$ cat src/rtl/spi_frame_rx.sv
// SPI slave front end: synchronizes the host pins onto clk, assembles 16-bit
// address/data frames, strobes register writes and serves read bytes on spi_miso.
module spi_frame_rx #(
  parameter int SYNC_STAGES = 2,
  parameter int NUM_REGS    = 8
) (
  input  logic       clk,
  input  logic       rst_n,
  input  logic       spi_sck,
  input  logic       spi_en,
  input  logic       spi_mosi,
  output logic       spi_miso,
  output logic       wr_valid,
  output logic [7:0] wr_addr,
  output logic [7:0] wr_data,
  output logic [7:0] rd_addr,
  input  logic [7:0] rd_data,
  output logic       frame_err
);

  typedef enum logic [1:0] {IDLE, SHIFT, DONE} state_e;

  localparam logic [4:0] CNT_MAX   = 5'd17;
  localparam logic [7:0] NUM_REGS_B = 8'(NUM_REGS);

  logic [SYNC_STAGES-1:0] sck_sync_q, en_sync_q, mosi_sync_q;
  logic                   sck_d1_q, en_d1_q;
  logic                   sck_s, en_s, mosi_s;
  logic                   sck_rise, sck_fall, en_fall;

  state_e      state_q, state_d;
  logic [4:0]  cnt_q, cnt_d;
  logic [15:0] shift_q, shift_d, shift_nx;
  logic [7:0]  tx_q, tx_d;
  logic        load_q, load_d;
  logic        miso_q, miso_d;
  logic        wr_valid_q, wr_valid_d;
  logic [7:0]  wr_addr_q, wr_addr_d;
  logic [7:0]  wr_data_q, wr_data_d;
  logic [7:0]  rd_addr_q, rd_addr_d;
  logic        err_q, err_d;

  always_ff @(posedge clk or negedge rst_n) begin
    if (!rst_n) begin
      sck_sync_q  <= '0;
      en_sync_q   <= '0;
      mosi_sync_q <= '0;
      sck_d1_q    <= 1'b0;
      en_d1_q     <= 1'b0;
    end else begin
      sck_sync_q  <= {sck_sync_q[SYNC_STAGES-2:0], spi_sck};
      en_sync_q   <= {en_sync_q[SYNC_STAGES-2:0], spi_en};
      mosi_sync_q <= {mosi_sync_q[SYNC_STAGES-2:0], spi_mosi};
      sck_d1_q    <= sck_s;
      en_d1_q     <= en_s;
    end
  end

  assign sck_s    = sck_sync_q[SYNC_STAGES-1];
  assign en_s     = en_sync_q[SYNC_STAGES-1];
  assign mosi_s   = mosi_sync_q[SYNC_STAGES-1];
  assign sck_rise = sck_s & ~sck_d1_q;
  assign sck_fall = ~sck_s & sck_d1_q;
  assign en_fall  = ~en_s & en_d1_q;
  assign shift_nx = {shift_q[14:0], mosi_s};

  always_ff @(posedge clk or negedge rst_n) begin
    if (!rst_n) state_q <= IDLE;
    else        state_q <= state_d;
  end

  // IDLE starts on the enable level so a re-rise seen during DONE is not lost.
  always_comb begin
    state_d = state_q;
    case (state_q)
      IDLE:    if (en_s) state_d = SHIFT;
      SHIFT:   if (en_fall) state_d = DONE;
      DONE:    state_d = IDLE;
      default: state_d = IDLE;
    endcase
  end

  always_comb begin
    cnt_d      = cnt_q;
    shift_d    = shift_q;
    tx_d       = tx_q;
    load_d     = 1'b0;
    miso_d     = miso_q;
    wr_valid_d = 1'b0;
    wr_addr_d  = wr_addr_q;
    wr_data_d  = wr_data_q;
    rd_addr_d  = rd_addr_q;
    err_d      = 1'b0;
    case (state_q)
      IDLE: begin
        miso_d = 1'b0;
        if (en_s) begin
          cnt_d   = '0;
          shift_d = '0;
          tx_d    = '0;
        end
      end
      SHIFT: begin
        if (load_q) tx_d = rd_data;
        if (sck_rise && en_s) begin
          shift_d = shift_nx;
          if (cnt_q != CNT_MAX) cnt_d = cnt_q + 5'd1;
          if (cnt_q == 5'd7 && shift_nx[7]) begin
            rd_addr_d = {1'b0, shift_nx[6:0]};
            load_d    = 1'b1;
          end
        end
        if (sck_fall && en_s) begin
          if (cnt_q >= 5'd8 && cnt_q <= 5'd15) begin
            miso_d = tx_q[7];
            tx_d   = {tx_q[6:0], 1'b0};
          end else begin
            miso_d = 1'b0;
          end
        end
      end
      DONE: begin
        miso_d = 1'b0;
        if (cnt_q != 5'd16) begin
          err_d = 1'b1;
        end else if (!shift_q[15]) begin
          if ({1'b0, shift_q[14:8]} < NUM_REGS_B) begin
            wr_valid_d = 1'b1;
            wr_addr_d  = {1'b0, shift_q[14:8]};
            wr_data_d  = shift_q[7:0];
          end else begin
            err_d = 1'b1;
          end
        end
      end
      default: miso_d = 1'b0;
    endcase
  end

  always_ff @(posedge clk or negedge rst_n) begin
    if (!rst_n) begin
      cnt_q      <= '0;
      shift_q    <= '0;
      tx_q       <= '0;
      load_q     <= 1'b0;
      miso_q     <= 1'b0;
      wr_valid_q <= 1'b0;
      wr_addr_q  <= '0;
      wr_data_q  <= '0;
      rd_addr_q  <= '0;
      err_q      <= 1'b0;
    end else begin
      cnt_q      <= cnt_d;
      shift_q    <= shift_d;
      tx_q       <= tx_d;
      load_q     <= load_d;
      miso_q     <= miso_d;
      wr_valid_q <= wr_valid_d;
      wr_addr_q  <= wr_addr_d;
      wr_data_q  <= wr_data_d;
      rd_addr_q  <= rd_addr_d;
      err_q      <= err_d;
    end
  end

  assign spi_miso  = miso_q;
  assign wr_valid  = wr_valid_q;
  assign wr_addr   = wr_addr_q;
  assign wr_data   = wr_data_q;
  assign rd_addr   = rd_addr_q;
  assign frame_err = err_q;

endmodule

$ cat config.mk
export PLATFORM = asap7
export DESIGN_NAME = spi_frame_rx
export DESIGN_NICKNAME = d
export VERILOG_FILES = /design/src/rtl/spi_frame_rx.sv
export SDC_FILE = /design/constraint.sdc
export NUM_CORES = 1
export LEC_CHECK = 0
export BUFFER_PORTS_ARGS = -buffer_cell BUFx2_ASAP7_75t_R
export CORE_MARGIN = 3
export CORE_UTILIZATION = 40
export CORNER = WC
export DETAILED_ROUTE_END_ITERATION = 16
export MAX_ROUTING_LAYER = M5
export PLACE_DENSITY = 0.7
export SETUP_SLACK_MARGIN = 2.0
export SLEW_MARGIN = 5
export SYNTH_ARGS = -nofsm -noshare
export SYNTH_HDL_FRONTEND = slang
export SYNTH_SLANG_ARGS = --single-unit
export TNS_END_PERCENT = 30
$ cat constraint.sdc
# times in ps, capacitances in fF
create_clock -name clk -period 870 [get_ports clk]
set_input_delay 0 -clock clk [delete_from_list [all_inputs] [get_ports clk]]
set_output_delay 0 -clock clk [all_outputs]
set_load 0.5 [all_outputs]
# Yosys cells after proc, flatten, opt, wreduce, memory -nomap -nowiden
# Cells that the tools add are included.
# totals
reg_bits	65
input_bits	13
# op_classes
add_sub_neg	1
magnitude_cmp	3
n_eq_ne	10
muxes	29
bitwise_logic	8
reduce_logical	12
# op_table
op	n
16-bit 2-to-1 mux	2
8-bit 2-to-1 mux	4
16-bit case mux with 2 select lines	1
8-bit case mux with 2 select lines	1
5-bit 2-to-1 mux	3
1-bit 2-to-1 mux	14
2-bit inequality test (second input constant)	5
5-bit inequality test (second input constant)	2
5-bit case mux with 2 select lines	1
4-bit AND reduction	2
7-bit by 4-bit < comparator with 1-bit output (second input constant)	1
3-bit AND reduction	2
5-bit by 1-bit adder with 5-bit output (second input constant)	1
5-bit by 3-bit equality test with 1-bit output (second input constant)	1
5-bit by 4-bit >= comparator with 1-bit output (second input constant)	1
5-bit by 4-bit <= comparator with 1-bit output (second input constant)	1
1-bit NOT	5
1-bit logical AND	4
2-bit 2-to-1 mux	2
2-bit case mux with 2 select lines	1
2-bit AND reduction	2
1-bit AND	3
2-bit by 1-bit equality test with 1-bit output (second input constant)	1
2-bit equality test (second input constant)	1
2 further kinds	2

# Longest topological paths before layout
# Gate-level depths: netlist of the first run.
# depth
ltp_word	5
mapped_depth	6
ltp_nobuf	5

# Worst setup path before layout of the first run
# OpenSTA, ideal clock, no wires.
# synth_timing
path_kind	register to register
start	register state_q[0]
end	register rd_addr_q[1] (netlist: rd_addr[1])
arrival_ps	363.6
setup_slack_ps	472.4
path_stages_with_launch	6
path_cell_list	DFFASRHQNx1 > INVx4 > AND5x2 > AND5x2 > BUFx12f > OA21x2
# synth_via
elab_chain_cells	2
# synth_lines
element	line_no	text
start: declaration	31	state_e state_q, state_d;
start signal: assignment	69	else state_q <= state_d;
2-bit by 1-bit equality test with 1-bit output	94	case (state_q)
3-bit AND reduction (no source line)	n/a	
end signal: assignment	161	rd_addr_q <= rd_addr_d;
end: declaration	40	logic [7:0] rd_addr_q, rd_addr_d;
# No other way between the ends.
# A chain may end at the register's enable or synchronous reset.

# Final worst setup path of the first run
# layout_timing
start	register cnt_q[4]
end	register wr_data_q[6] (netlist: wr_data[6])
# layout_via
elab_chain_cells	3
# layout_lines
element	line_no	text
start: declaration	32	logic [4:0] cnt_q, cnt_d;
start signal: assignment	153	cnt_q <= cnt_d;
5-bit inequality test	124	if (cnt_q != 5'd16) begin
1-bit NOT (no source line)	n/a	
4-bit AND reduction (no source line)	n/a	
end signal: assignment	160	wr_data_q <= wr_data_d;
end: declaration	39	logic [7:0] wr_data_q, wr_data_d;
# No other way between the ends.

==> results of run 1 <==
-- sequential cells by signal, summed over array words and instances, names as in the netlist, 2 cells and up --
name and cells:
wr_data 8, mosi_sync_q 2, shift_q 16, tx_q 8
state_q 2, wr_addr 7, en_sync_q 2, rd_addr 7
cnt_q 5, sck_sync_q 2
-- Yosys cell counts --
cell	instances
DFFASRHQNx1	65
BUFx12f	1
TIELOx1	1
AO32x1	8
OR3x1	11
AND2x2	23
NAND2x1	19
AND3x1	15
AND5x2	3
AO22x1	1
AND4x1	2
AO221x2	1
INVx1	50
OR5x2	1
OR4x1	2
OA21x2	10
TIEHIx1	1
OR2x2	1
NOR2x1	2
INVx3	1
BUFx2	15
INVx4	1
BUFx3	2
AOI21x1	11
BUFx4f	1
AND4x2	1
OAI21x1	2
AO21x1	11
OAI22x1	16
INVx5	1
-- logic make-up after synthesis --
kind of cell / Yosys count
other cells: 2
compound gates: 60
simple gates: 80
buf+inv: 72
flops: 65
-- worst max path at each step --
stage / cells past startpoint / from / to
global placement: 5 / cnt_q[4] / wr_data[6]
global route: 5 / cnt_q[4] / wr_data[6]
floorplan: 5 / state_q[0] / rd_addr[1]
detailed placement: 5 / cnt_q[4] / wr_data[6]
finish: 5 / cnt_q[4] / wr_data[6]
CTS: 5 / cnt_q[4] / wr_data[6]
-- metal layers --
| metal | track usage | vias to the layer above |
|---|---|---|
| M1 | - | 1089 |
| M2 | 0.08327 | 1536 |
| M3 | 0.06792 | 148 |
| M4 | 0.01401 | 41 |
| M5 | 0.01763 | 0 |
| M6 | - | 0 |
| M7 | - | - |
-- through the flow --
stage	util	total power, mW
floorplan	-	0.05351
global placement	0.4818	0.05632
detailed placement	0.4818	0.05639
CTS	0.5096	0.09728
global route	0.5138	0.1016
finish	0.5138	0.09663
-- power groups by stage --
| stage | Combinational [mW] | Clock [mW] | Sequential, mW |
|---|---|---|---|
| floorplan | 0.00804 | 0 | 0.0455 |
| CTS | 0.0118 | 0.0410 | 0.0444 |
| finish | 0.0122 | 0.0400 | 0.0444 |
| global placement | 0.0105 | 0 | 0.0458 |
| detailed placement | 0.0106 | 0 | 0.0458 |
| global route | 0.0131 | 0.0439 | 0.0446 |
-- worst min-delay path, stage by stage --
cell	delay, ps
BUFx2	23
AND2x2	28
OR3x1	43
AO32x1	39
-- cell type report --
class	instances	area, um^2	area share
sequential	65	24.64	0.4630
multi-input combinational	140	14.80	0.2781
timing repair buffer	67	4.899	0.09205
tie	67	2.931	0.05507
inverter	53	2.449	0.04603
tap	74	2.158	0.04055
clock buffer	11	1.006	0.01890
clock inverter	4	0.3353	0.006301
-- what timing repair did --
item,4_1_cts,5_1_grt
setup buffers,0,0
hold buffers,21,6
resized for setup,0,0
endpoints found under the hold margin,41,6
==> impl_metrics.ini, run 1 <==
[setup_path]
worstPathArrival_ps = 515
r2r-end = wr_data[6]
critical_path_required_ps = 937
cpPeakStageDelay_ps = 114
start_kind = flip-flop
crit_slowest_cell = DFFASRHQNx1
critPathBufInv = 1
reg2reg_depth = 5
r2r_start = cnt_q[4]
crit_fanout = 16
end_kind = flip-flop
path_class = reg -> reg
r2r_slack_ps = 422
critPathTopFamily = simple AND/OR/NAND/NOR gates
crit_chain = INVx1 -> AND4x1 -> AND2x2 -> NAND2x1 -> OA21x2

[yosys]
synth_comb_area_leader = simple AND/OR/NAND/NOR gates
synth_seq_cells = 65
ys_types = 30
synth.top_cell.area_share = 0.5648
synth_compound_area_frac = 0.1618
yosys.area.top_type = DFFASRHQNx1
avgSynthCellArea_um2 = 0.1564
synth_cells = 279
ys_warn_count = 1
yosysSeqAreaShare = 0.5648
ys_top_cells_by_area = DFFASRHQNx1, OAI22x1, INVx1
synth-simple-area-share = 0.1775
synth-xor-area-share = 0
synthAdderAreaFrac = 0
synth_area_um2 = 43.62

[sta]
skew_ps = 9.025
fin_setup_tns_ps = 0
slew-limit-headroom = 0.2661
finalWorstSetupSlack_ps = 421.6
report.final.hold_viol_count = 0
setup_viol = 0
drv_slew = 0
whs_ps = 11.34
fmax_mhz = 2230
tightest_slew_ps = 234.9
min_period_ps = 448.4
min_period_over_period = 0.5154
grt_setup_unrepaired = false

[place]
pre_cts_ws_ps = 427.2
port_buffers = 37
gp_congestion = 0.6231
postPlaceCellArea_um2 = 49.91
hpwl_um = 584.4
dp_cells = 439

[pwr]
leakagePower_nw = 546.3
pwr-share-clk = 0.414
ir_worst_vdd_mv = 0.7493
power_frac_seq = 0.460
switchingPower_uw = 33.55
combPwrFrac = 0.126
power_per_cell_area_mw_per_mm2 = 1816
p_int_uw = 62.53
switching_share = 0.3472

[global_route]
grt_pass1_vias = 2589
overflow = 0
grt_pass1_wl_mm = 1.287
grtUsageTotal = 0.04846
grt_max_degree = 37

[final_layout]
fin_cells = 481
fin_area_um2 = 53.22
n_antenna_cell = 0
fill_cells = 553
nets = 416
syn2layout_area_growth_pct = 21.99
layout_common_cells = BUFx2, DFFASRHQNx1, TIEHIx1
final_common_cell = BUFx2
drive_above_1_share = 0.3071

[min_path]
holdPathStages = 4
hp-class = in -> reg
hold-path-endpoint = tx_q[1]
hold_start = rd_data[1]

[route]
drt-initial-drc-count = 54
via_count = 2814
firstDrtPassIters = 4
dr_wl_m3_um = 365
drc = 0
drt-total-wl_um = 779
wl_m4_um = 69
via_per_inst = 5.850
m2Wirelength_um = 300
top_layer = M5
wire_per_inst_um = 1.620
postRouteAntennaNets = 0

[clock_tree]
cts_max_level = 3
cts_buffers = 9
insertion_delay_ps = 94
clockRootBuffer = BUFx2
cts.path.max_buffers = 2
cts_tree = done
cts.clk_slew.worst_paths_ps = 48
clock-sinks = 65

[floorplanning]
core_um2 = 103.6
io_pins = 40
dieHeight_um = 16.44
rows = 37
dieArea_um2 = 270.4
start_util = 0.4212
die_x_um = 16.44

[run]
drv_cap = 0

[outcome]
status = finished clean
Note: power is estimated with default switching activity, not from simulation.
==> run 2: changes to the inputs <==
Clock period 870 ps to 465 ps, I/O delays scaled along.
==> impl_metrics.ini, run 2 (same netlist as run 1, synthesis figures left out) <==
[global_route]
grtUsagem4 = 0.01415
grt_max_degree = 47
grtUsageTotal = 0.04745
overflow = 0
busiest_layer = M2
grt_pass1_wl_mm = 1.278
grt_pass1_vias = 2558
grt_util_m3 = 0.06615
grt.m2_usage = 0.08218

[clock_tree]
cts_buffers = 9
cts.path.max_buffers = 2
clock-sinks = 65
insertion_delay_ps = 92
cts.clk_slew.worst_paths_ps = 46
cts_max_level = 3
cts_tree = done
cts_setup_buffers = 0
clockRootBuffer = BUFx2

[setup_path]
path_class = reg -> reg
start_kind = flip-flop
crit_fanout = 16
worstPathArrival_ps = 482
end_kind = flip-flop
critical_path_required_ps = 530
r2r_slack_ps = 47

[final_layout]
top_register = shift_q
multi_input_area_um2 = 14.80
syn2layout_area_growth_pct = 23.03
fin_cells = 482
fill_cells = 558
nets = 417
n_antenna_cell = 0
largest_reg_flops = 16
ff_latch_area_um2 = 24.64
fin_area_um2 = 53.67
drive_above_1_share = 0.3088
final_common_cell = BUFx2
layout_common_cells = BUFx2, DFFASRHQNx1, TIEHIx1

[sta]
drv_slew = 0
fmax_mhz = 2395
skew_ps = 8.186
tightest_slew_ps = 218.7
fin_setup_tns_ps = 0
min_period_over_period = 0.8979
grt_setup_unrepaired = false
slew-limit-headroom = 0.3167
report.final.hold_viol_count = 0
setup_viol = 0
min_period_ps = 417.5

[route]
postRouteAntennaNets = 0
firstDrtPassIters = 3
drt-initial-drc-count = 47
drc = 0
via_per_inst = 5.925
wire_per_inst_um = 1.647
wl_m4_um = 72
via_count = 2856
m2Wirelength_um = 309
dr_wl_m3_um = 368
drt-total-wl_um = 794

[pwr]
leakagePower_nw = 558.7
power_per_cell_area_mw_per_mm2 = 3619
ir_worst_vdd_mv = 1.471

[place]
postPlaceCellArea_um2 = 50.21
port_buffers = 37
dp_cells = 443
gp_congestion = 0.5655
hpwl_um = 584.3

[outcome]
status = finished clean

[floorplanning]
core_um2 = 103.6
io_pins = 40
dieArea_um2 = 270.4
start_util = 0.4212
die_x_um = 16.44
rows = 37
dieHeight_um = 16.44

[run]
drv_cap = 0

[min_path]
hp-class = in -> reg
run 2: changes by cell type in the layout (fill, tap and decap cells not counted):
cell / delta
BUFx2: -1
BUFx6f: +1
INVx4: -3
BUFx3: +1
BUFx8: +2
BUFx10: +1
run 2: area by class of cell:
cell class,count,area share
tie,67,0.05460
tap,74,0.04021
multi-input combinational,140,0.2757
timing repair buffer,68,0.09427
sequential,65,0.4591
clock buffer,14,0.02907
clock inverter,1,0.001358
inverter,53,0.04564
run 2: layer usage:
layer,share of wire,up-vias
M6,0,0
M4,0.091,36
M5,0.055,0
M3,0.46,163
M7,0,-
M1,-,1091
M2,0.39,1566
run 2: what timing repair did:
item,in CTS,in global routing
hold buffers,19,5
hold endpoints to repair,50,5
setup endpoints to repair,0,0
run 2: where the power goes:
group          total [mW]  switching, mW  internal (mW)
registers          0.0823        0.00326         0.0789
logic              0.0240         0.0148        0.00874
clock network      0.0880         0.0426         0.0454
run 2: final timing paths:
check	cells past startpoint	to	start
min in group asynchronous	6	wr_addr[5]	rst_n
hold / removal	4	tx_q[3]	rd_data[3]
setup / recovery	5	wr_data[6]	cnt_q[4]
hold reg to reg	1	en_sync_q[1]	en_sync_q[0]
max in group asynchronous	6	wr_data[2]	rst_n
setup reg to reg	5	wr_data[6]	cnt_q[4]
run 2: critical path: stages, from the launching register on:
cell and delay (ps):
DFFASRHQNx1 115, INVx1 35, AND4x1 38, AND2x2 33, NAND2x1 101, OA21x2 67
run 2: through the flow:
stage | utilization | hold WS (ps) | setup WS, ps | total power [mW]
floorplan | - | -28.25 | 67.37 | 0.09969
global placement | 0.4848 | 7.000 | 57.32 | 0.1058
detailed placement | 0.4848 | 6.983 | 47.17 | 0.1058
CTS | 0.5146 | 1.183 | 39.46 | 0.1948
global route | 0.5182 | 0.2070 | 27.18 | 0.2015
finish | 0.5182 | 9.104 | 47.48 | 0.1942
==> run 3: changes to the inputs <==
Settings changed: CORE_UTILIZATION 40 to 45, PLACE_DENSITY 0.7 to 0.76.
==> impl_metrics.ini, run 3 (same netlist as run 1, synthesis figures left out) <==
[outcome]
status = finished clean

[route]
via_per_inst = 5.910
drt-initial-drc-count = 59
dr_wl_m3_um = 391
firstDrtPassIters = 3
postRouteAntennaNets = 0
via_count = 2831
drc = 0
m2Wirelength_um = 275
wl_m4_um = 78
wire_per_inst_um = 1.641
drt-total-wl_um = 786

[pwr]
ir_worst_vdd_mv = 1.598
p_total_uw = 189.8
power_per_cell_area_mw_per_mm2 = 3549
leakagePower_nw = 556.0

[sta]
slew-limit-headroom = 0.2964
grt_setup_unrepaired = false
tightest_slew_ps = 225.1
setup_viol = 0
fmax_mhz = 2357
min_period_over_period = 0.9124
report.final.hold_viol_count = 0
fin_setup_tns_ps = 0
skew_ps = 8.616
min_period_ps = 424.3
drv_slew = 0

[place]
hpwl_um = 593.2
port_buffers = 37
gp_congestion = 0.5849

[floorplanning]
rows = 35
io_pins = 40
core_um2 = 92.36
die_x_um = 15.85
start_util = 0.4723
dieArea_um2 = 251.1
dieHeight_um = 15.85

[setup_path]
crit_chain = BUFx2 -> AND4x2 -> NAND2x1 -> OA21x2
critPathBufInv = 1
path_class = reg -> reg
critPathTopFamily = simple AND/OR/NAND/NOR gates
crit_fanout = 16
start_kind = flip-flop
cpPeakStageDelay_ps = 117
critical_path_required_ps = 534
crit_slowest_cell = DFFASRHQNx1
end_kind = flip-flop
worstPathArrival_ps = 493

[clock_tree]
clockRootBuffer = BUFx2
cts.clk_slew.worst_paths_ps = 49
clock-sinks = 65
insertion_delay_ps = 93
cts_tree = done
cts_buffers = 9
cts_max_level = 3
cts.path.max_buffers = 2

[final_layout]
layout_common_cells = BUFx2, DFFASRHQNx1, TIEHIx1
top_register = shift_q
n_antenna_cell = 0
drive_above_1_share = 0.3105
largest_reg_flops = 16
syn2layout_area_growth_pct = 22.56
nets = 417
fill_cells = 456
final_common_cell = BUFx2

[global_route]
grt_pass1_vias = 2535
grt_max_degree = 44
overflow = 0
grt_pass1_wl_mm = 1.250
grtUsageTotal = 0.05059

[run]
drv_cap = 0

[min_path]
hp-class = in -> reg
## run 3: cell type report
type / count / area (um^2) / share of cell area
Timing Repair Buffer: 68 / 5.059 / 0.09463
Tie cell: 67 / 2.931 / 0.05481
Clock buffer: 13 / 1.283 / 0.02400
Inverter: 53 / 2.449 / 0.04581
Clock inverter: 3 / 0.2624 / 0.004909
Sequential cell: 65 / 24.64 / 0.4609
Tap cell: 70 / 2.041 / 0.03818
Multi-Input combinational cell: 140 / 14.80 / 0.2768
## run 3: repair_timing
| item | in CTS | in global routing |
|---|---|---|
| hold buffers | 19 | 5 |
| endpoints found under the hold margin | 47 | 5 |
| setup buffers | 0 | 0 |
## run 3: worst paths after layout
kind	startpoint	to	slack (ps)	cells past startpoint
hold reg to reg	sck_sync_q[0]	sck_sync_q[1]	61	1
min in group asynchronous	rst_n	tx_q[4]	20	6
setup reg to reg	state_q[0]	wr_data[6]	41	4
setup / recovery	state_q[0]	wr_data[6]	41	4
max in group asynchronous	rst_n	en_d1_q	393	6
hold / removal	rd_data[4]	tx_q[4]	8	4
## run 3: report_power, final
group / internal (mW) / leakage [nW] / switching [mW]
clock: 0.0378 / 24.5 / 0.0456
sequential: 0.0788 / 124 / 0.00346
combinational: 0.00876 / 408 / 0.0147
total: 0.125 / 556 / 0.0638
## run 3: metal layers
metal / track usage / up-vias / share of wire
M1: - / 1092 / -
M2: 0.07905 / 1523 / 0.35
M3: 0.07838 / 175 / 0.50
M4: 0.01467 / 41 / 0.099
M5: 0.01714 / 0 / 0.052
M6: - / 0 / 0
M7: - / - / 0
## run 3: stage by stage
stage / utilization / hold slack, ps / setup WS [ps] / cell area, um^2 / cells
4_1_cts: 0.5749 / 0.4491 / 38.02 / 53.10 / 474
5_1_grt: 0.5788 / 0.8298 / 26.31 / 53.46 / 479
3_3_place_gp: 0.5424 / 6.836 / 50.65 / 50.10 / 439
2_1_floorplan: - / -28.25 / 67.37 / 46.47 / 344
6_report: 0.5788 / 7.809 / 40.73 / 53.46 / 479
3_5_place_dp: 0.5424 / 6.989 / 42.96 / 50.10 / 439
## run 3: tightest hold or removal path, cell delays in order
cell	delay (ps)
BUFx2	23
AND2x2	27
OR3x1	43
AO32x1	39
